### src/rtl/adf4158_serial_rx_pkg.sv
// ----------------------------------------------------------------------------
// adf4158_serial_rx_pkg
//   Shared constants for the ADF4158 3-wire receive monitor: frame width,
//   shadow-file size, control-bit codes, the sub-register select bit and the
//   shadow slot assignments of the double-buffered R5/R6 registers.
//   slot_of() maps a frame's control bits and select bit to its shadow slot.
// ----------------------------------------------------------------------------
package adf4158_serial_rx_pkg;

    localparam int WORD_BITS  = 32;
    localparam int NUM_SLOTS  = 10;
    localparam int CNT_BITS   = 6;
    localparam int SUBSEL_BIT = 23;

    typedef enum logic [2:0] {
        CTRL_R0 = 3'd0,
        CTRL_R1 = 3'd1,
        CTRL_R2 = 3'd2,
        CTRL_R3 = 3'd3,
        CTRL_R4 = 3'd4,
        CTRL_R5 = 3'd5,
        CTRL_R6 = 3'd6,
        CTRL_R7 = 3'd7
    } ctrl_e;

    localparam logic [3:0] SLOT_R5_0 = 4'd5;
    localparam logic [3:0] SLOT_R5_1 = 4'd6;
    localparam logic [3:0] SLOT_R6_0 = 4'd7;
    localparam logic [3:0] SLOT_R6_1 = 4'd8;
    localparam logic [3:0] SLOT_R7   = 4'd9;

    // R0..R4 map straight onto slots 0..4; R5 and R6 each carry two
    // physical registers selected by bit 23 of the frame.
    function automatic logic [3:0] slot_of(input logic [2:0] ctrl, input logic subsel);
        logic [3:0] slot;
        slot = {1'b0, ctrl};
        case (ctrl_e'(ctrl))
            CTRL_R5: slot = subsel ? SLOT_R5_1 : SLOT_R5_0;
            CTRL_R6: slot = subsel ? SLOT_R6_1 : SLOT_R6_0;
            CTRL_R7: slot = SLOT_R7;
            default: slot = {1'b0, ctrl};
        endcase
        return slot;
    endfunction

endpackage

### src/rtl/adf4158_serial_rx_sync_edge.sv
// ----------------------------------------------------------------------------
// adf4158_serial_rx_sync_edge
//   STAGES-deep flip-flop synchronizer for one asynchronous bus pin, plus
//   single-cycle rise/fall pulses derived from the synchronized level.
// Ports
//   clk   in  system clock
//   rst   in  asynchronous active-high reset
//   d     in  raw pin
//   q     out synchronized level
//   rise  out one-cycle pulse, q went 0->1
//   fall  out one-cycle pulse, q went 1->0
// ----------------------------------------------------------------------------
module adf4158_serial_rx_sync_edge #(
    parameter int   STAGES  = 2,
    parameter logic RST_VAL = 1'b0
) (
    input  logic clk,
    input  logic rst,
    input  logic d,
    output logic q,
    output logic rise,
    output logic fall
);

    logic [STAGES-1:0] chain;
    logic              prev;

    // NOTE: registers are assigned with <= so every flop samples the values
    // from before the edge; blocking = here would collapse the chain.
    always_ff @(posedge clk or posedge rst) begin
        if (rst) begin
            chain <= {STAGES{RST_VAL}};
            prev  <= RST_VAL;
        end else begin
            chain <= {chain[STAGES-2:0], d};
            prev  <= chain[STAGES-1];
        end
    end

    assign q    = chain[STAGES-1];
    assign rise = q & ~prev;
    assign fall = ~q & prev;

endmodule

### src/rtl/adf4158_serial_rx.sv
// ----------------------------------------------------------------------------
// adf4158_serial_rx
//   Receive side of the ADF4158 SCLK/DATA/LE programming bus. The bus is
//   oversampled on clk_i, MSB-first words are shifted in on SCLK rises while
//   LE is low, and an LE rise commits a complete frame into a 10-slot shadow
//   register file selected by the control bits (and bit 23 for R5/R6).
// Ports
//   clk_i, rst_i   system clock, asynchronous active-high reset
//   ce_i           chip enable (low = powered down, bus ignored)
//   sclk_i         serial clock, data taken on its rising edge
//   sdata_i        serial data, MSB first
//   le_i           load enable, low while shifting, rise commits
//   rd_slot_i      shadow read index; rd_data_o is 0 for indices above 9
//   rd_data_o      combinational shadow read
//   word_o/slot_o  last committed word and its slot
//   valid_o        one-cycle pulse when word_o/slot_o update
//   frame_err_o    one-cycle pulse when LE rose on a wrong bit count
//   loaded_o       per-slot written-since-reset flags
//   all_loaded_o   every slot written
// ----------------------------------------------------------------------------
module adf4158_serial_rx #(
    parameter int WORD_BITS   = adf4158_serial_rx_pkg::WORD_BITS,
    parameter int SYNC_STAGES = 2
) (
    input  logic                 clk_i,
    input  logic                 rst_i,
    input  logic                 ce_i,
    input  logic                 sclk_i,
    input  logic                 sdata_i,
    input  logic                 le_i,
    input  logic [3:0]           rd_slot_i,
    output logic [WORD_BITS-1:0] rd_data_o,
    output logic [WORD_BITS-1:0] word_o,
    output logic [3:0]           slot_o,
    output logic                 valid_o,
    output logic                 frame_err_o,
    output logic [9:0]           loaded_o,
    output logic                 all_loaded_o
);

    import adf4158_serial_rx_pkg::*;

    logic sclk_s, sclk_rise, sclk_fall;
    logic sdata_s, sdata_rise, sdata_fall;
    logic le_s, le_rise, le_fall;
    logic ce_s, ce_rise, ce_fall;

    // All four pins share the same synchronizer depth so that their relative
    // timing on the bus is preserved after synchronization.
    adf4158_serial_rx_sync_edge #(.STAGES(SYNC_STAGES), .RST_VAL(1'b0)) u_sync_sclk (
        .clk(clk_i), .rst(rst_i), .d(sclk_i), .q(sclk_s), .rise(sclk_rise), .fall(sclk_fall)
    );
    adf4158_serial_rx_sync_edge #(.STAGES(SYNC_STAGES), .RST_VAL(1'b0)) u_sync_sdata (
        .clk(clk_i), .rst(rst_i), .d(sdata_i), .q(sdata_s), .rise(sdata_rise), .fall(sdata_fall)
    );
    // LE idles high between frames; starting its synchronizer high keeps a
    // bus that is already idle at reset release from looking like a commit.
    adf4158_serial_rx_sync_edge #(.STAGES(SYNC_STAGES), .RST_VAL(1'b1)) u_sync_le (
        .clk(clk_i), .rst(rst_i), .d(le_i), .q(le_s), .rise(le_rise), .fall(le_fall)
    );
    adf4158_serial_rx_sync_edge #(.STAGES(SYNC_STAGES), .RST_VAL(1'b0)) u_sync_ce (
        .clk(clk_i), .rst(rst_i), .d(ce_i), .q(ce_s), .rise(ce_rise), .fall(ce_fall)
    );

    logic unused_sync;
    assign unused_sync = ^{sclk_s, sclk_fall, sdata_rise, sdata_fall, ce_rise, ce_fall};

    logic [WORD_BITS-1:0] sr;
    logic [CNT_BITS-1:0]  bit_cnt;
    logic [WORD_BITS-1:0] shadow [NUM_SLOTS];
    logic                 shift_en;
    logic                 commit_en;
    logic                 frame_ok;
    logic [3:0]           new_slot;

    // A shift needs LE low in the same synced cycle, so an SCLK rise that
    // coincides with the LE rise is dropped and the commit uses the old count.
    assign shift_en  = sclk_rise & ~le_s & ce_s;
    assign commit_en = le_rise & ce_s;
    assign frame_ok  = (bit_cnt == CNT_BITS'(WORD_BITS));
    assign new_slot  = slot_of(sr[2:0], sr[SUBSEL_BIT]);

    // Bit counter saturates so an overlong frame can never wrap back to a
    // legal count.
    always_ff @(posedge clk_i or posedge rst_i) begin
        if (rst_i) begin
            bit_cnt <= '0;
        end else if (!ce_s || le_rise) begin
            bit_cnt <= '0;
        end else if (le_fall) begin
            bit_cnt <= shift_en ? CNT_BITS'(1) : '0;
        end else if (shift_en && bit_cnt != '1) begin
            bit_cnt <= bit_cnt + 1'b1;
        end
    end

    always_ff @(posedge clk_i or posedge rst_i) begin
        if (rst_i) begin
            sr <= '0;
        end else if (shift_en) begin
            sr <= {sr[WORD_BITS-2:0], sdata_s};
        end
    end

    always_ff @(posedge clk_i or posedge rst_i) begin
        if (rst_i) begin
            word_o      <= '0;
            slot_o      <= '0;
            valid_o     <= 1'b0;
            frame_err_o <= 1'b0;
            loaded_o    <= '0;
        end else begin
            valid_o     <= 1'b0;
            frame_err_o <= 1'b0;
            if (commit_en) begin
                if (frame_ok) begin
                    word_o             <= sr;
                    slot_o             <= new_slot;
                    valid_o            <= 1'b1;
                    loaded_o[new_slot] <= 1'b1;
                end else begin
                    frame_err_o <= 1'b1;
                end
            end
        end
    end

    // NOTE: the shadow file is reset because reads of never-written slots
    // must return 0; that forces flops here rather than an inferred RAM.
    always_ff @(posedge clk_i or posedge rst_i) begin
        if (rst_i) begin
            for (int i = 0; i < NUM_SLOTS; i++) begin
                shadow[i] <= '0;
            end
        end else if (commit_en && frame_ok) begin
            shadow[new_slot] <= sr;
        end
    end

    // NOTE: rd_data_o gets a default before the range test so the
    // combinational read cannot infer a latch for indices 10..15.
    always_comb begin
        rd_data_o = '0;
        if (rd_slot_i < 4'(NUM_SLOTS)) begin
            rd_data_o = shadow[rd_slot_i];
        end
    end

    assign all_loaded_o = &loaded_o;

endmodule

### config.mk
export PLATFORM = ihp-sg13g2
export DESIGN_NAME = adf4158_serial_rx
export DESIGN_NICKNAME = d
export VERILOG_FILES = /design/src/rtl/adf4158_serial_rx_pkg.sv /design/src/rtl/adf4158_serial_rx_sync_edge.sv /design/src/rtl/adf4158_serial_rx.sv
export SDC_FILE = /design/constraint.sdc
export NUM_CORES = 1
export LEC_CHECK = 0
export BUFFER_PORTS_ARGS = -buffer_cell sg13g2_buf_4
export CELL_PAD_IN_SITES_DETAIL_PLACEMENT = 0
export CELL_PAD_IN_SITES_GLOBAL_PLACEMENT = 1
export CORE_UTILIZATION = 52
export DETAILED_ROUTE_END_ITERATION = 6
export GPL_TIMING_DRIVEN = 0
export PLACE_DENSITY_LB_ADDON = 0.1
export REMOVE_ABC_BUFFERS = 1
export SYNTH_ARGS = -nofsm -noshare
export SYNTH_HDL_FRONTEND = slang
export SYNTH_SLANG_ARGS = --single-unit
export TNS_END_PERCENT = 30
### constraint.sdc
create_clock -name clk_i -period 9.3 [get_ports clk_i]
set_clock_uncertainty 0.15 [all_clocks]
set_input_delay 0.465 -clock clk_i [delete_from_list [all_inputs] [get_ports clk_i]]
set_output_delay 0.465 -clock clk_i [all_outputs]
set_load 0.01 [all_outputs]
### ihp-sg13g2_excerpts/config.mk
# Excerpt of ihp-sg13g2/config.mk
# The design's config.mk overrides what is set with ?=.
export DONT_USE_CELLS += \
sg13g2_lgcp_1 \
sg13g2_sighold \
sg13g2_slgcp_1 \
sg13g2_dfrbp_2
export IO_PLACER_V ?= Metal2
export IO_PLACER_H ?= Metal3
export CORE_MARGIN ?= 17.5
export PLACE_DENSITY ?= 0.65
export MIN_ROUTING_LAYER    ?= Metal2
export MAX_ROUTING_LAYER    ?= Metal5
### ihp-sg13g2_excerpts/tech.lef
# Excerpt of ihp-sg13g2/lef/sg13g2_tech.lef
LAYER Metal2
  TYPE ROUTING ;
  DIRECTION VERTICAL ;
  PITCH 0.48 ;
  WIDTH 0.20 ;
END Metal2
LAYER Metal3
  TYPE ROUTING ;
  DIRECTION HORIZONTAL ;
  PITCH 0.42 ;
  WIDTH 0.20 ;
END Metal3
LAYER Metal4
  TYPE ROUTING ;
  DIRECTION VERTICAL ;
  PITCH 0.48 ;
  WIDTH 0.20 ;
END Metal4
LAYER Metal5
  TYPE ROUTING ;
  DIRECTION HORIZONTAL ;
  PITCH 0.42 ;
  WIDTH 0.20 ;
END Metal5
# Excerpt of ihp-sg13g2/lef/sg13g2_stdcell.lef
SITE CoreSite
  CLASS CORE ;
  SIZE 0.48 BY 3.78 ;
END CoreSite
### ihp-sg13g2_excerpts/setRC.tcl
# Excerpt of ihp-sg13g2/setRC.tcl
# Resistance in kohm and capacitance in pF, per um of wire. Final timing uses extracted values instead.
set_layer_rc -layer Metal2 -resistance 2.53519E-03 -capacitance 1.69121E-04
set_layer_rc -layer Metal3 -resistance 1.54329E-03 -capacitance 1.82832E-04
set_layer_rc -layer Metal4 -resistance 6.31424E-04 -capacitance 1.66454E-04
set_layer_rc -layer Metal5 -resistance 6.84051E-04 -capacitance 8.57431E-05
set_wire_rc -signal -resistance 2.07259E-03 -capacitance 1.73072E-04
set_wire_rc -clock -resistance 2.48603E-03 -capacitance 1.44812E-04
### ihp-sg13g2_excerpts/cells.lib
/* Excerpt of the cell library that the flow read, with its values unchanged. Cells: for some kinds
   of gate, the type with the most total area after synthesis of the first run. It also covers part
   of the worst setup path after layout of the first run. Some of that path's arcs have their delay
   table, in full. Everything else is left out. */
/* ihp-sg13g2/lib/sg13g2_stdcell_typ_1p20V_25C.lib */
library (sg13g2_stdcell_typ_1p20V_25C) {
  delay_model : table_lookup;
  capacitive_load_unit (1,pf);
  leakage_power_unit : "1pW";
  time_unit : "1ns";
  voltage_unit : "1V";
  nom_temperature : 25;
  nom_voltage : 1.2;
  operating_conditions (sg13g2_stdcell_typ_1p20V_25C) {
    process : 1;
    temperature : 25;
    voltage : 1.2;
  }
  lu_table_template (TIMING_DELAY_7x7ds1) {
    variable_1 : input_net_transition;
    variable_2 : total_output_net_capacitance;
  }
  cell (sg13g2_a21o_1) {
    area : 12.7008;
    cell_leakage_power : 158.296;
    pin (X) {
      direction : "output";
      function : "((A1*A2)+B1)";
      max_capacitance : 0.3;
    }
    pin (A1) {
      direction : "input";
      capacitance : 0.00271758;
    }
    pin (A2) {
      direction : "input";
      capacitance : 0.00280734;
    }
    pin (B1) {
      direction : "input";
      capacitance : 0.00263163;
    }
  }
  cell (sg13g2_buf_1) {
    area : 7.2576;
    cell_leakage_power : 110.317;
    pin (X) {
      direction : "output";
      function : "A";
      max_capacitance : 0.3;
    }
    pin (A) {
      direction : "input";
      capacitance : 0.00226339;
    }
  }
  cell (sg13g2_buf_4) {
    area : 14.5152;
    pin (X) {
      direction : "output";
      function : "A";
      max_capacitance : 1.2;
      timing () {
        related_pin : "A";
        timing_sense : positive_unate;
        timing_type : combinational;
        cell_rise (TIMING_DELAY_7x7ds1) {
          index_1 ("0.0186, 0.0966, 0.174, 0.3294, 0.6408, 1.263, 2.5074");
          index_2 ("0.001, 0.0936, 0.156, 0.2592, 0.432, 0.72, 1.2");
          values ( \
            "0.0708627, 0.146472, 0.190494, 0.262318, 0.382614, 0.582578, 0.915767", \
            "0.112562, 0.189354, 0.233147, 0.305124, 0.425221, 0.625319, 0.958699", \
            "0.142069, 0.221334, 0.264958, 0.336668, 0.456993, 0.657009, 0.989728", \
            "0.186016, 0.270647, 0.313167, 0.384914, 0.504516, 0.704125, 1.03711", \
            "0.250398, 0.343617, 0.387176, 0.458528, 0.576566, 0.774763, 1.10751", \
            "0.343592, 0.452729, 0.497676, 0.567669, 0.685707, 0.882699, 1.21466", \
            "0.476174, 0.609273, 0.659483, 0.731131, 0.84833, 1.04444, 1.3752" \
          );
        }
      }
    }
    pin (A) {
      direction : "input";
      capacitance : 0.00370215;
    }
  }
  cell (sg13g2_dfrbpq_1) {
    area : 48.9888;
    cell_leakage_power : 510.516;
    pin (Q) {
      direction : "output";
      function : "IQ";
      max_capacitance : 0.3;
    }
    pin (CLK) {
      direction : "input";
      capacitance : 0.00276968;
    }
    pin (D) {
      direction : "input";
      capacitance : 0.00141962;
    }
    pin (RESET_B) {
      direction : "input";
      capacitance : 0.00508666;
    }
    ff (IQ,IQN) {
      clear : "RESET_B'";
      clocked_on : "CLK";
      next_state : "D";
    }
  }
  cell (sg13g2_mux2_1) {
    area : 18.144;
    cell_leakage_power : 246.339;
    pin (X) {
      direction : "output";
      function : "(!S*A0)+(S*A1)";
      max_capacitance : 0.3;
    }
    pin (A0) {
      direction : "input";
      capacitance : 0.00278055;
    }
    pin (A1) {
      direction : "input";
      capacitance : 0.00288461;
    }
    pin (S) {
      direction : "input";
      capacitance : 0.00505031;
    }
  }
  cell (sg13g2_nand2b_1) {
    area : 9.072;
    pin (Y) {
      direction : "output";
      function : "!(!A_N*B)";
      max_capacitance : 0.3;
      timing () {
        related_pin : "A_N";
        timing_sense : positive_unate;
        timing_type : combinational;
        cell_rise (TIMING_DELAY_7x7ds1) {
          index_1 ("0.0186, 0.0966, 0.174, 0.3294, 0.6408, 1.263, 2.5074");
          index_2 ("0.001, 0.0234, 0.039, 0.0648, 0.108, 0.18, 0.3");
          values ( \
            "0.0520899, 0.117563, 0.161084, 0.23316, 0.35317, 0.5536, 0.887144", \
            "0.0854411, 0.151485, 0.195193, 0.267197, 0.387421, 0.587662, 0.921631", \
            "0.106475, 0.173123, 0.216762, 0.288729, 0.409, 0.609352, 0.943071", \
            "0.136113, 0.205001, 0.248552, 0.320037, 0.440378, 0.640785, 0.97438", \
            "0.176159, 0.251246, 0.294552, 0.365985, 0.48575, 0.68581, 1.01954", \
            "0.230913, 0.318409, 0.361631, 0.432675, 0.552261, 0.75204, 1.08467", \
            "0.301708, 0.409804, 0.456663, 0.529058, 0.649462, 0.848381, 1.18183" \
          );
        }
      }
    }
    pin (A_N) {
      direction : "input";
      capacitance : 0.00224218;
    }
    pin (B) {
      direction : "input";
      capacitance : 0.00302537;
    }
  }
  cell (sg13g2_nor2_1) {
    area : 7.2576;
    cell_leakage_power : 82.9235;
    pin (Y) {
      direction : "output";
      function : "!(A+B)";
      max_capacitance : 0.3;
    }
    pin (A) {
      direction : "input";
      capacitance : 0.00304068;
    }
    pin (B) {
      direction : "input";
      capacitance : 0.00291906;
    }
  }
}
* Word level (Yosys, flattened, before mapping)
Index checks and enable logic that the tools add are counted.
** Storage, ports and cells
- Output and inout bits :: 81
- Register bits after elaboration :: 416
- Input bits :: 10
** Cells by class
- Reduce and logical (&&, ||, !) cells :: 9
- Add/sub/neg operators :: 1
- Eq/ne operators :: 5
- Multiplexer cells :: 20
- Order comparisons :: 6
- Bitwise logic cells :: 12
** Operator list (number)
- 320-bit bitwise mux :: 1
- 32-bit binary-select mux with 4-bit select :: 1
- 32-bit demux with 4-bit select :: 1
- 32-bit 2-to-1 mux :: 4
- 6-bit 2-to-1 mux :: 3
- 4-bit case mux with 3 select lines :: 1
- 5-bit >= comparator, second input constant :: 2
- 4-bit inverter with 5-bit output :: 2
- 10-bit OR :: 1
- 10-bit AND reduction :: 1
- 3-bit equality test, second input constant :: 3
- 6-bit by 1-bit adder with 6-bit output, second input constant :: 1
- 1-bit bitwise AND :: 6
- 6-bit equality test, second input constant :: 1
- 1-bit 2-to-1 mux :: 6
- 6-bit != test, second input constant :: 1
- 4-bit by 5-bit less-than comparator with 1-bit output, second input constant :: 1
- 5-bit by 1-bit less-than comparator with 1-bit output, second input constant :: 1
- 1-bit demux with 4-bit select :: 1
- 4-bit by 1-bit >= comparator with 1-bit output, second input constant :: 1
- 1-bit logical AND :: 4
- 4-bit less-than comparator, second input constant :: 1
- 4-bit 2-to-1 mux :: 1
- 1-bit inverter :: 3
- other kinds (5) :: 5

* Longest topological paths before layout
Gate-level depths: netlist of the first run.
- Word-level depth :: 8
- Mapped depth :: 10
- Depth with buffers taken out :: 5

* Hierarchy
From an unflattened synthesis of the first run, not the netlist that was laid out.
** Second synthesis, totals
- Cells, all modules :: 1325
- Area, all modules :: 34083.5 um2
** By module, submodules not included
- adf4158_serial_rx :: sequential area each 19889.5 um2, area an instance 33383.1 um2, cells each 1299, times used 1
- adf4158_serial_rx_sync_edge at u_sync_ce ... :: sequential area each 147.0 um2, area an instance 170.6 um2, cells each 6, times used 3
- adf4158_serial_rx_sync_edge at u_sync_le :: sequential area each 147.0 um2, area an instance 188.7 um2, cells each 8, times used 1

* Worst setup path after synthesis of the first run
No wires, ideal clock.
- Path type :: input-to-output
- From :: input port rd_slot_i[0]
- To :: output port rd_data_o[10]
- Stages :: 6
- Path slack :: 7.251 ns
- Buffers on the path :: 4
- Data arrival time :: 1.434 ns
- Required time :: 8.685 ns
- Cells stage by stage :: buf_1 -> buf_4 -> buf_2 -> buf_1 -> mux2_1 -> a21o_1
** On the way
- Word-level cells in the longest chain between the ends :: 5
- Elaborated cells on any way between the ends :: 6
- Those cells by class :: 1 x order compare; 4 x mux; 1 x bitwise
** Ends and longest elaborated chain
- from (decl) :: line adf4158_serial_rx.sv:31 : input logic [3:0] rd_slot_i,
- 4-bit inverter with 5-bit output (implied by the code) :: line adf4158_serial_rx.sv:145 : rd_data_o = shadow[rd_slot_i];
- 32-bit binary-select mux with 4-bit select :: line adf4158_serial_rx.sv:145
- 32-bit 2-to-1 mux (implied by the code) (2 in series) :: line adf4158_serial_rx.sv:145
- 32-bit 2-to-1 mux (*) :: line adf4158_serial_rx.sv:144 : if (rd_slot_i < 4'(NUM_SLOTS)) begin
- to (decl) :: line adf4158_serial_rx.sv:32 : output logic [WORD_BITS-1:0] rd_data_o,
Mark *: on every way between the ends. The rest lies on a longest branch, timed or not. The select of a mux whose other input is x is not followed.

* Worst setup path in the final report of the first run
- From :: input port rd_slot_i[0]
- To :: output port rd_data_o[21]
Same word-level chain as after synthesis.

* Use of the excerpt's cells after synthesis of the first run
** Instances and area
- dfrbpq_1 :: number 416, area 20379.3 um2
- mux2_1 :: number 445, area 8074.1 um2
- nor2_1 :: number 71, area 515.3 um2
- buf_1 :: number 68, area 493.5 um2
- buf_4 :: number 29, area 420.9 um2
- a21o_1 :: number 33, area 419.1 um2
- nand2b_1 :: number 22, area 199.6 um2
- other types (22) :: number 220, area 3082.6 um2
- all cells :: number 1304, area 33584.5 um2

* Slew, load and delay along the final worst setup path of the first run
Loads are pin plus wire capacitance. Wire resistance can move a delay away from a plain table lookup.
** Launch
- Path type :: input-to-output
- Input arrival :: 0.4650 ns
** Arcs
- buf_4 :: timing arc A->X, edges rise->rise, wire delay to the input 0.0000 ns, input slew 0.0001 ns, load capacitance 0.0224 pF, cell delay 0.0782 ns, arrival at the output 0.5432 ns
- buf_1 :: timing arc A->X, edges rise->rise, wire delay to the input 0.0008 ns, input slew 0.0374 ns, load capacitance 0.0845 pF, cell delay 0.2911 ns, arrival at the output 0.8351 ns
- buf_1 :: timing arc A->X, edges rise->rise, wire delay to the input 0.0040 ns, input slew 0.3472 ns, load capacitance 0.0981 pF, cell delay 0.4111 ns, arrival at the output 1.2502 ns
- buf_1 :: timing arc A->X, edges rise->rise, wire delay to the input 0.0001 ns, input slew 0.4020 ns, load capacitance 0.0827 pF, cell delay 0.3773 ns, arrival at the output 1.6276 ns
- nand2b_1 :: timing arc A_N->Y, edges rise->rise, wire delay to the input 0.0015 ns, input slew 0.3399 ns, load capacitance 0.0036 pF, cell delay 0.1454 ns, arrival at the output 1.7745 ns
- buf_1 :: timing arc A->X, edges rise->rise, wire delay to the input 0.0000 ns, input slew 0.0615 ns, load capacitance 0.0386 pF, cell delay 0.1759 ns, arrival at the output 1.9505 ns
- buf_1 :: timing arc A->X, edges rise->rise, wire delay to the input 0.0004 ns, input slew 0.1626 ns, load capacitance 0.0680 pF, cell delay 0.2909 ns, arrival at the output 2.2417 ns
- buf_1 :: timing arc A->X, edges rise->rise, wire delay to the input 0.0024 ns, input slew 0.2806 ns, load capacitance 0.0668 pF, cell delay 0.3127 ns, arrival at the output 2.5568 ns
- o21ai_1 :: timing arc A1->Y, edges rise->fall, wire delay to the input 0.0004 ns, input slew 0.2763 ns, load capacitance 0.0039 pF, cell delay 0.1216 ns, arrival at the output 2.6788 ns
- nor3_1 :: timing arc C->Y, edges fall->rise, wire delay to the input 0.0000 ns, input slew 0.0725 ns, load capacitance 0.0148 pF, cell delay 0.1981 ns, arrival at the output 2.8770 ns
- a21o_1 :: timing arc B1->X, edges rise->rise, wire delay to the input 0.0003 ns, input slew 0.2178 ns, load capacitance 0.0064 pF, cell delay 0.1339 ns, arrival at the output 3.0112 ns
- buf_4 :: timing arc A->X, edges rise->rise, wire delay to the input 0.0001 ns, input slew 0.0454 ns, load capacitance 0.0124 pF, cell delay 0.0946 ns, arrival at the output 3.1058 ns
** At the end point
- Data arrival time :: 3.1060 ns
- Required time :: 8.6850 ns
- Path slack :: 5.5790 ns

==> run metrics, run 1 <==
CTS root buf=buf_8; Port Buf Inserts=90; CTS tree=done; Syn Std Cell Area=33,600 sq um; fin cells=between 1,500 and 2,000; status=finished clean; Final Hold Viols=0; wire per inst=42.0 um; Critical R2R Capture=shadow[26]; Critical-path top delay cell=buf_1; switching pwr=0.000606 W; Hold Crit Start=u_sync_ce.chain[0]; Routed Antenna Nets=0; Worst VDD drop=between 0.9 and 1 mV; clock sink count=416; R2R Setup Slk=about 6.2 ns; GPL Wtd Cong=between 0.4 and 0.5; initial DRC count=559; combinational power share=under 10%; Synth cell types=29; Layout area overhead=13.8%; io pins=91; Metal3 GRT Util=17.7%; most used cell, CP=buf_1; CTS HTree Levels=3; Slew headroom=~81%; Post-synth top flop=dfrbpq_1; die area=~84,000 sq um; total track usage=about a tenth; Synth area leader=dfrbpq_1; P per Cell Area=106 nW/um^2; Routed WL=between 60,000 and 70,000 um; initial core utilization=a little over half; CP endpoint kind=primary output; CP Cell Sequence=buf_4 > buf_1 > buf_1 > buf_1 > nand2b_1 > buf_1 > buf_1 > buf_1 > o21ai_1 > nor3_1 > a21o_1 > buf_4; placed insts=between 1,500 and 2,000; DRT Pass-1 Iters=4; Tcrit/Tclk final=40.0%; GRT Residual Overflow=0; critical path's largest stage delay=about 0.4 ns; Fin Setup TNS=0 ns; power share of the clock group=between 30% and 40%; WP data arrival=around 3.1 ns; Die Ht=289 um; setup violators final=0; Metal4 GRT Util=0.235%; DR vias=roughly 11,000; Slew Viols, Final=0; Crit Path Class=in2out; Sw Share=about 15%; R2R depth=11; final HPWL from detailed placement=47,700 um; Worst Hold Depth=0; average cell area after synthesis=about 26 sq um; xor/xnor share of the synthesized area=less than 1%; fmax=269 MHz; busiest grt layer=Metal2; complex-gate fraction of the synthesized area=2.58%; Tmin final=3.72 ns; Min-Delay Endpoint=u_sync_ce.chain[1]; clk slew on worst S/H paths=approximately 0.030 ns; CP required=~8.7 ns; row count=66; GRT Metal2 Usage=between 20 and 25%; unrepaired setup endpoints after global routing=no; post-CTS setup buffer count=0; ranking of synthesized cells by area=dfrbpq_1 61%, mux2_1 24%, mux4_1 3.6%; Yosys top cell area share=60.7%; pins over their fanout limit=0; Clk Latency, worst-skew pair=roughly 0.34 ns; footprint of the multi-input gates=between 10,000 and 15,000 sq um; area share of and/or/nand/nor cells after synthesis=5.06%; Hold Path Class=reg2reg; largest net degree at the start of global routing=9; Seq. cell area=slightly above 20,000 sq um; hold_buf cts=0; static leakage=1860 nW; synthesized flop and latch total=roughly 420; Flop pwr share=60.4%; Syn Inst Count=between 1,000 and 1,500; initial antenna violation count=0; Final Util=about three fifths; Die Wd=289 um; post_cts resized=0; Tapcell Cnt=0; DRC violations left=0; number of antenna diodes=0; CP Launch Type=primary input; nets@finish=around 1,600; ratio of cells with drive above 1 in the final layout=roughly 9.8%; first-pass GRT wire length=about 100,000 um; Pint=between 0.003 and 0.004 W; Fill cells=between 2,000 and 3,000; Worst R2R Start=bit_cnt[2]; deepest clock path buffer count=3; crit path max fanout=8; multiplexer share of the synthesized area=around 28%; register area share after synthesis=between 60% and 70%; Synth Warn #=1; Max Cap Violations=0; core box area=roughly 63,000 sq um; DR vias/cell=6.98; largest family of logic cells by synthesized area=multiplexers; vias in the first global route=between 10,000 and 15,000; Least-Margin Pin Slew=0.486 ns; CTS buffer count=61
==> power groups by stage <==
stage,clock network (W),logic (W),registers [W]
finish,0.00146,0.000144,0.00244
global route,0.00152,0.000156,0.00244
CTS,0.00145,0.000145,0.00244
detailed placement,0,0.000145,0.00246
global placement,0,0.000114,0.00254
floorplan,0,0.0000663,0.00251
==> cells in the mapped netlist, drive strengths merged (12+ instances only) <==
| cell | instances |
|---|---|
| mux4 | 32 |
| nor3 | 38 |
| a21o | 33 |
| dfrbpq | 416 |
| nand2 | 12 |
| mux2 | 445 |
| o21ai | 40 |
| and2 | 14 |
| nand2b | 22 |
| nor2 | 71 |
| buf | 120 |
| or2 | 12 |
==> layer usage <==
metal | wire, um | vias to the layer above | share of wire (%)
Metal5 | 9 | - | 0.013
Metal1 | - | 5582 | -
Metal4 | 888 | 3 | 1.3
Metal2 | 34400 | 5443 | 51
Metal3 | 31600 | 104 | 47
==> cells in the final DEF, fill, tap and decap left out <==
master,Yosys,layout
mux2_1,445,445
a21o_1,33,33
nand3b_1,1,1
a22oi_1,2,2
nor2b_1,6,6
nand2_1,12,12
mux4_1,32,32
dfrbpq_1,416,416
or4_1,1,1
buf_1,68,255
nor3_1,38,38
nand3_1,9,9
nor2_1,71,71
nor4_1,3,3
and3_1,1,1
and4_1,2,2
a21oi_1,7,7
nand4_1,5,5
inv_8,1,1
buf_4,29,90
inv_1,8,8
o21ai_1,40,40
xnor2_1,1,1
and2_1,14,14
buf_8,10,9
or3_1,2,2
nand2b_1,22,22
buf_16,0,56
or2_1,12,12
==> final cells by class <==
class	count	share of cell area, %
clock buffer	65	7.20
inverter	9	0.161
multi-input combinational	759	31.1
sequential	416	53.3
timing repair buffer	345	8.26
==> sequential cells by signal, indices dropped and copies added (netlist names) <==
signal,cells
bit_cnt,6
frame_err_o,1
loaded_o,10
shadow,320
slot_o,4
sr,32
u_sync_ce.chain,2
u_sync_le.chain,2
u_sync_le.prev,1
u_sync_sclk.chain,2
u_sync_sclk.prev,1
u_sync_sdata.chain,2
valid_o,1
word_o,32
==> stage by stage <==
stage                     total power [W]  hold slack (ns)  setup WS [ns]  area (sq um)
after detailed placement          0.00260           0.0342           5.52         35500
after global routing              0.00411          0.00988           5.31         38200
after CTS                         0.00404           0.0243           5.51         38200
final                             0.00404           0.0414           5.58         38200
after global placement            0.00266           0.0338          -1.33         33600
after floorplan                   0.00258           0.0336           1.48         32300
==> worst max-delay path, delay by kind of cell <==
kind | cells | cell delay, ns
buf+inv | 8 | 2.03
simple gates | 2 | 0.35
compound gates | 2 | 0.25
==> how the worst max path moves through the flow <==
stage                       from             to  slack, ns  cells after the start
global route        rd_slot_i[0]  rd_data_o[21]       5.31                     12
floorplan                  rst_i     bit_cnt[0]       1.48                      1
CTS                 rd_slot_i[0]  rd_data_o[21]       5.51                     12
finish              rd_slot_i[0]  rd_data_o[21]       5.58                     12
detailed placement  rd_slot_i[0]  rd_data_o[21]       5.52                     12
global placement           rst_i     shadow[31]      -1.33                      2
==> logic make-up after synthesis <==
kind of cell    count (synthesis)
mux                           477
flops                         416
simple gates                  199
buf+inv                       129
compound gates                 82
xor+xnor                        1
(Power assumes the default switching activity.)
==> inputs of run 2 (changes only) <==
ABC_AREA = 1   (was not set)
CORE_UTILIZATION = 50   (was 52)
clock period = 3.8 ns   (was 9.3 ns; I/O delays follow)
==> run 2 against run 1 <==
Via count up 56%. Worst hold slack better by 0.0015 ns. Clock power rose to 2.6 times the previous value. Sequential share of layout area down 5.6 points.
==> run metrics, run 2 <==
final HPWL from detailed placement=69,700 um (was 47,700 um); Syn Std Cell Area=39,000 sq um (was 33,600 sq um); Pint=0.00856 W (was 0.00343 W); Tapcell Cnt=0 (unchanged); vias in the first global route=17,700 (was 12,400); Final Hold Viols=0 (unchanged); Final Cell Area=42,700 sq um (was 38,200 sq um); WP data arrival=3.51 ns (was 3.11 ns); GRT Residual Overflow=0 (unchanged); Routed Metal3 length=44,900 um (was 31,600 um); Tcrit/Tclk final=between 90% and 100%; Tmin final=~3.5 ns; DP Area=39,700 sq um (was 35,500 sq um); initial core utilization=50.7% (was 53.1%); Seq. cell area=20,400 sq um (unchanged); Port Buf Inserts=90 (unchanged); WL Metal4=4890 um (was 888 um); PnR Total Power=0.0102 W (was 0.00404 W); status=finished clean (unchanged); Clk Latency, worst-skew pair=0.29 ns (was 0.34 ns); ratio of cells with drive above 1 in the final layout=14.4% (was 9.79%); GPL Wtd Cong=0.495 (was 0.496); Hold Path Class=reg2reg (unchanged); worst hold margin=0.0429 ns (was 0.0414 ns); leading cell type by number of instances after synthesis=nand2_1 (was mux2_1); Slew headroom=82.9% (was 80.6%); power share of the clock group=37.5% (was 36.1%); DR vias/cell=6.29 (was 6.98); Syn Inst Count=2,428 (was 1,304); ranking of synthesized cells by area=dfrbpq_1 52%, nand2_1 14%, nand2_2 5.9% (was dfrbpq_1 61%, mux2_1 24%, mux4_1 3.6%); DR vias=17,400 (was 11,100); initial antenna violation count=0 (unchanged); fin cells=2,762 (was 1,594); Worst Hold Depth=0 (unchanged); combinational power share=4.1% (was 3.6%); footprint of the multi-input gates=14,700 sq um (was 11,900 sq um); die area=98,800 sq um (was 83,600 sq um); average cell area after synthesis=16.1 sq um (was 25.8 sq um); DRT Pass-1 Iters=5 (was 4); Critical R2R Capture=shadow[72] (was shadow[26]); Worst VDD drop=9.22 mV (was 0.990 mV); register area share after synthesis=52.3% (was 60.7%); Die Ht=314 um (was 289 um); Routed Antenna Nets=0 (unchanged); Die Wd=314 um (was 289 um); CTS root buf=buf_16 (was buf_8); row count=73 (was 66); total track usage=12.8% (was 10.4%); synthesized flop and latch total=416 (unchanged); CP required=3.82 ns (was 8.69 ns); number of antenna diodes=0 (unchanged); CP Launch Type=flop (was primary input); clk slew on worst S/H paths=0.02 ns (was 0.03 ns); io pins=91 (unchanged); initial DRC count=1,148 (was 559); unrepaired setup endpoints after global routing=no (unchanged); Yosys top cell area share=52.3% (was 60.7%); WL Metal2=47,000 um (was 34,400 um); Max Cap Violations=0 (unchanged); R2R depth=17 (was 11); Synth Warn #=1 (unchanged); clock sink count=416 (unchanged); Slew Viols, Final=0 (unchanged); placed insts=2,693 (was 1,529); Crit Path Class=reg2reg (was in2out); commonest non-fill, non-tap cells in the layout=768 x nand2_1, 416 x dfrbpq_1, 365 x buf_1 (was 445 x mux2_1, 416 x dfrbpq_1, 255 x buf_1); CTS HTree Levels=3 (unchanged); worst slack at placement=0.0221 ns (was 5.52 ns); largest net degree at the start of global routing=9 (unchanged); pins over their fanout limit=0 (unchanged); DRC violations left=0 (unchanged); Worst R2R Start=bit_cnt[0] (was bit_cnt[2]); CTS buffer count=61 (unchanged); Least-Margin Pin Slew=0.428 ns (was 0.486 ns); switching pwr=0.00165 W (was 0.000606 W); nets@finish=2,770 (was 1,602); Synth cell types=25 (was 29); first-pass GRT wire length=141,000 um (was 99,400 um); Hold Crit Start=u_sync_ce.chain[0] (unchanged); commonest non-fill, non-tap cell in the layout=nand2_1 (was mux2_1); top flop regs=shadow: 320 flops, sr: 32 flops, word_o: 32 flops (unchanged); core box area=77,000 sq um (was 63,200 sq um); crit path max fanout=8 (unchanged); top cells by count, synth=768 x nand2_1, 416 x dfrbpq_1, 211 x nand2_2, 206 x nand3_1, 178 x nand2b_1 (was 445 x mux2_1, 416 x dfrbpq_1, 71 x nor2_1, 68 x buf_1, 40 x o21ai_1); Sw Share=16.2% (was 15.0%); Min-Delay Endpoint=u_sync_ce.chain[1] (unchanged); P per Cell Area=239 nW/um^2 (was 106 nW/um^2); wire per inst=35.1 um (was 42.0 um); Flop pwr share=58.4% (was 60.4%); min setup slack post-route=0.307 ns (was 5.58 ns); CP endpoint kind=flop (was primary output); Fill cells=4,279 (was 2,950); Post-synth top flop=dfrbpq_1 (unchanged); max FFs per register=320 (unchanged); Top reg by flops=shadow (unchanged); deepest clock path buffer count=3 (unchanged); CTS tree=done (unchanged); Synth area leader=dfrbpq_1 (unchanged); R2R Setup Slk=0.31 ns (was 6.17 ns); fmax=roughly 290 MHz; static leakage=2370 nW (was 1860 nW); Routed WL=96,900 um (was 66,900 um); Layout area overhead=9.56% (was 13.8%); setup violators final=0 (unchanged)
[run 2: cell types whose count changed after synthesis, moves of 46 or more]
cell,previous run,this run
nand2_1,12,768
mux2_1,445,0
nand2_2,0,211
nand3_1,9,206
nand2b_1,22,178
inv_1,8,75
nand3b_1,1,56
buf_1,68,20
buf_8,10,58
buf_2,13,59
[run 2: repair_timing]
| action | 4_1_cts | 5_1_grt |
|---|---|---|
| setup buffers | 0 | 0 |
| endpoints found under the hold margin | 4 | 0 |
| cloned | 0 | 0 |
| endpoints found under the setup margin | 1 | 9 |
| resized for setup | 1 | 3 |
| hold buffers | 4 | 0 |
[run 2: layer usage]
metal	vias up	global-route usage [%]	share of wire (%)
Metal5	-	0.0594	0.17
Metal1	8603	-	-
Metal2	8252	30.0	48
Metal3	513	21.5	46
Metal4	12	0.505	5.1
[run 2: worst max path at each step]
stage,from,to,cells past startpoint
after floorplan,rst_i,bit_cnt[0],1
after global placement,rst_i,shadow[0],2
after detailed placement,bit_cnt[0],shadow[89],17
after CTS,bit_cnt[0],shadow[89],17
after global routing,bit_cnt[0],shadow[74],17
final,bit_cnt[0],shadow[72],17
[run 2: logic make-up (layout without fill, tap and decap cells)]
logic type | Yosys count | count (layout) | synth area share (%)
and+or+nand+nor | 1611 | 1611 | 35.0
DFF | 416 | 416 | 52.3
buffers and inverters | 285 | 619 | 9.98
AOI/OAI and AO/OA | 116 | 116 | 2.75
[run 2: critical path, cell delays in order (launching register included)]
cell and delay [ns]:
dfrbpq_1 0.21, nor2_2 0.09, nand4_1 0.14, nor2b_2 0.07, buf_1 0.22, buf_1 0.31, buf_2 0.25, buf_1 0.23
buf_1 0.26, nand2_2 0.09, buf_1 0.23, buf_2 0.24, inv_4 0.04, buf_1 0.16, buf_1 0.30, buf_2 0.26
nand2_1 0.08, nand2_1 0.04
[run 2: per-stage QoR]
stage	setup TNS [ns]	utilization [%]
after detailed placement	0	51.6
after global routing	0	55.5
after floorplan	-1557.16	-
after global placement	-3300.29	48.1
final	0	55.5
after CTS	0	55.5
[run 2: cell type report]
| class | count | area share (%) |
|---|---|---|
| clock buffer | 65 | 6.90 |
| multi-input combinational | 1727 | 34.5 |
| inverter | 91 | 1.44 |
| timing repair buffer | 463 | 9.50 |
| sequential | 416 | 47.7 |
[run 2: power groups by stage]
stage                     clock (W)  sequential (W)  combinational [W]
after floorplan                   0         0.00614           0.000193
after global placement            0         0.00621           0.000358
after detailed placement          0         0.00601           0.000413
after CTS                   0.00383         0.00596           0.000417
after global routing        0.00399         0.00596           0.000458
final                       0.00383         0.00597           0.000418
==> inputs of run 3 (changes only) <==
CORE_MARGIN = 35   (was not set)
==> run 3 against run 2 <==
Clock power is essentially flat. Critical path type unchanged. Combinational power rose by 1%. Via count barely moved. Total power is essentially flat. Cell count fell by 0.14%. Critical path depth did not move.
==> run metrics, run 3 (same netlist as run 2, synthesis figures left out) <==
status=finished clean (unchanged); initial DRC count=1,062 (was 1,148); Slew Viols, Final=0 (unchanged); clock sink count=416 (unchanged); Routed WL=97,900 um (was 96,900 um); fmax=282 MHz (was 286 MHz); top flop regs=shadow: 320 flops, sr: 32 flops, word_o: 32 flops (unchanged); initial core utilization=50.7% (unchanged); io pins=91 (unchanged); die area=122,000 sq um (was 98,800 sq um); Top reg by flops=shadow (unchanged); Sw Share=16.1% (was 16.2%); Fin Setup TNS=0 ns (unchanged); DRC violations left=0 (unchanged); PnR Total Power=0.0102 W (about the same); Slew headroom=80.1% (was 82.9%); CTS tree=done (unchanged); Seq. cell area=20,400 sq um (unchanged); CTS HTree Levels=3 (unchanged); unrepaired setup endpoints after global routing=no (unchanged); DR vias/cell=6.30 (was 6.29); Tmin final=3.54 ns (was 3.49 ns); Hold Path Class=reg2reg (unchanged); Tcrit/Tclk final=93.2% (was 91.9%); Pint=0.00856 W (about the same); vias in the first global route=17,600 (was 17,700); setup violators final=0 (unchanged); max FFs per register=320 (unchanged); Layout area overhead=9.51% (was 9.56%); footprint of the multi-input gates=14,700 sq um (unchanged); ratio of cells with drive above 1 in the final layout=14.6% (was 14.4%); combinational power share=4.2% (was 4.1%); Clk Latency, worst-skew pair=0.29 ns (about the same); placed insts=2,690 (was 2,693); GPL Wtd Cong=0.499 (was 0.495); Routed Antenna Nets=0 (unchanged); commonest non-fill, non-tap cells in the layout=768 x nand2_1, 416 x dfrbpq_1, 356 x buf_1 (was 768 x nand2_1, 416 x dfrbpq_1, 365 x buf_1); largest net degree at the start of global routing=9 (unchanged); Port Buf Inserts=90 (unchanged); P per Cell Area=239 nW/um^2 (about the same); CP endpoint kind=flop (unchanged); CP required=3.82 ns (about the same); nets@finish=2,766 (was 2,770); deepest clock path buffer count=3 (unchanged); final HPWL from detailed placement=71,400 um (was 69,700 um); DR vias=17,400 (about the same); crit path max fanout=8 (unchanged); clk slew on worst S/H paths=0.03 ns (was 0.02 ns); CTS root buf=buf_16 (unchanged); Worst VDD drop=14.8 mV (was 9.22 mV); row count=73 (unchanged); Crit Path Class=reg2reg (unchanged); switching pwr=0.00165 W (about the same); Flop pwr share=58.4% (about the same); Fill cells=4,287 (was 4,279); Least-Margin Pin Slew=0.498 ns (was 0.428 ns); pins over their fanout limit=0 (unchanged); CTS buffer count=61 (unchanged); wire per inst=35.5 um (was 35.1 um); number of antenna diodes=0 (unchanged); Final Hold Viols=0 (unchanged); GRT Residual Overflow=0 (unchanged); first-pass GRT wire length=141,000 um (about the same); initial antenna violation count=0 (unchanged); core box area=77,000 sq um (unchanged); DRT Pass-1 Iters=5 (unchanged); Die Ht=349 um (was 314 um); Max Cap Violations=0 (unchanged); commonest non-fill, non-tap cell in the layout=nand2_1 (unchanged); fin cells=2,758 (was 2,762); static leakage=2380 nW (was 2370 nW); power share of the clock group=37.4% (was 37.5%); CP Launch Type=flop (unchanged); worst slack at placement=-0.681 ns (was 0.0221 ns); WP data arrival=3.56 ns (was 3.51 ns); min setup slack post-route=0.259 ns (was 0.307 ns); total track usage=10.2% (was 12.8%); Tapcell Cnt=0 (unchanged); Die Wd=349 um (was 314 um)
## run 3: cell count changes in the layout (fill, tap and decap cells not counted)
| cell | previous run | this run |
|---|---|---|
| buf_1 | 365 | 356 |
| buf_2 | 4 | 9 |
## run 3: power by group through the flow
stage                     clock, W  combinational [W]  sequential, W
after detailed placement         0           0.000419        0.00601
after CTS                  0.00381           0.000424        0.00596
after global routing       0.00397           0.000464        0.00596
after floorplan                  0           0.000193        0.00614
final                      0.00382           0.000424        0.00596
after global placement           0           0.000359        0.00621
## run 3: path summary, 6_finish.rpt
path / startpoint / end / slack [ns] / cells past startpoint
max: bit_cnt[0] / shadow[117] / 0.26 / 17
min: u_sync_ce.chain[0] / u_sync_ce.chain[1] / 0.04 / 0
max reg2reg: bit_cnt[0] / shadow[117] / 0.26 / 17
min reg2reg: u_sync_ce.chain[0] / u_sync_ce.chain[1] / 0.04 / 0
max in group asynchronous: rst_i / shadow[186] / 2.22 / 7
min in group asynchronous: rst_i / shadow[142] / 0.47 / 4
## run 3: repair_timing
item,CTS,global route
hold endpoints to repair,4,0
setup buffers,1,0
gates resized for setup,6,3
setup endpoints to repair,79,22
hold buffers,4,0
## run 3: worst max-delay path: stages, from the launching register on
cell and delay [ns]:
dfrbpq_1 0.20, nor2_2 0.09, nand4_1 0.14, nor2b_2 0.16
buf_1 0.27, buf_2 0.22, buf_1 0.22, buf_1 0.25
nand2_2 0.09, buf_1 0.25, buf_2 0.25, buf_2 0.22
inv_8 0.04, buf_1 0.21, buf_2 0.26, buf_2 0.26
nand2_1 0.08, nand2_1 0.05
## run 3: metrics by stage
| step | hold slack (ns) | area [sq um] | utilization [%] |
|---|---|---|---|
| after global placement | 0.0337 | 37000 | 48.1 |
| after global routing | 0.0441 | 42700 | 55.5 |
| final | 0.0411 | 42700 | 55.5 |
| after floorplan | 0.0336 | 35700 | - |
| after detailed placement | 0.0345 | 39700 | 51.6 |
| after CTS | 0.0418 | 42700 | 55.5 |
## run 3: per-layer routing
| metal | global-route usage (%) | up-vias | wire (um) |
|---|---|---|---|
| Metal1 | - | 8593 | - |
| Metal2 | 23.5 | 8346 | 46900 |
| Metal3 | 17.7 | 427 | 46800 |
| Metal4 | 0.367 | 8 | 4100 |
| Metal5 | 0 | - | 82 |
## run 3: final cells by class
cell class,count,share of cell area [%]
clock buffers,65,6.90
multi-input cells,1727,34.5
inverters,91,1.44
flip-flops and latches,416,47.7
repair buffers,459,9.45
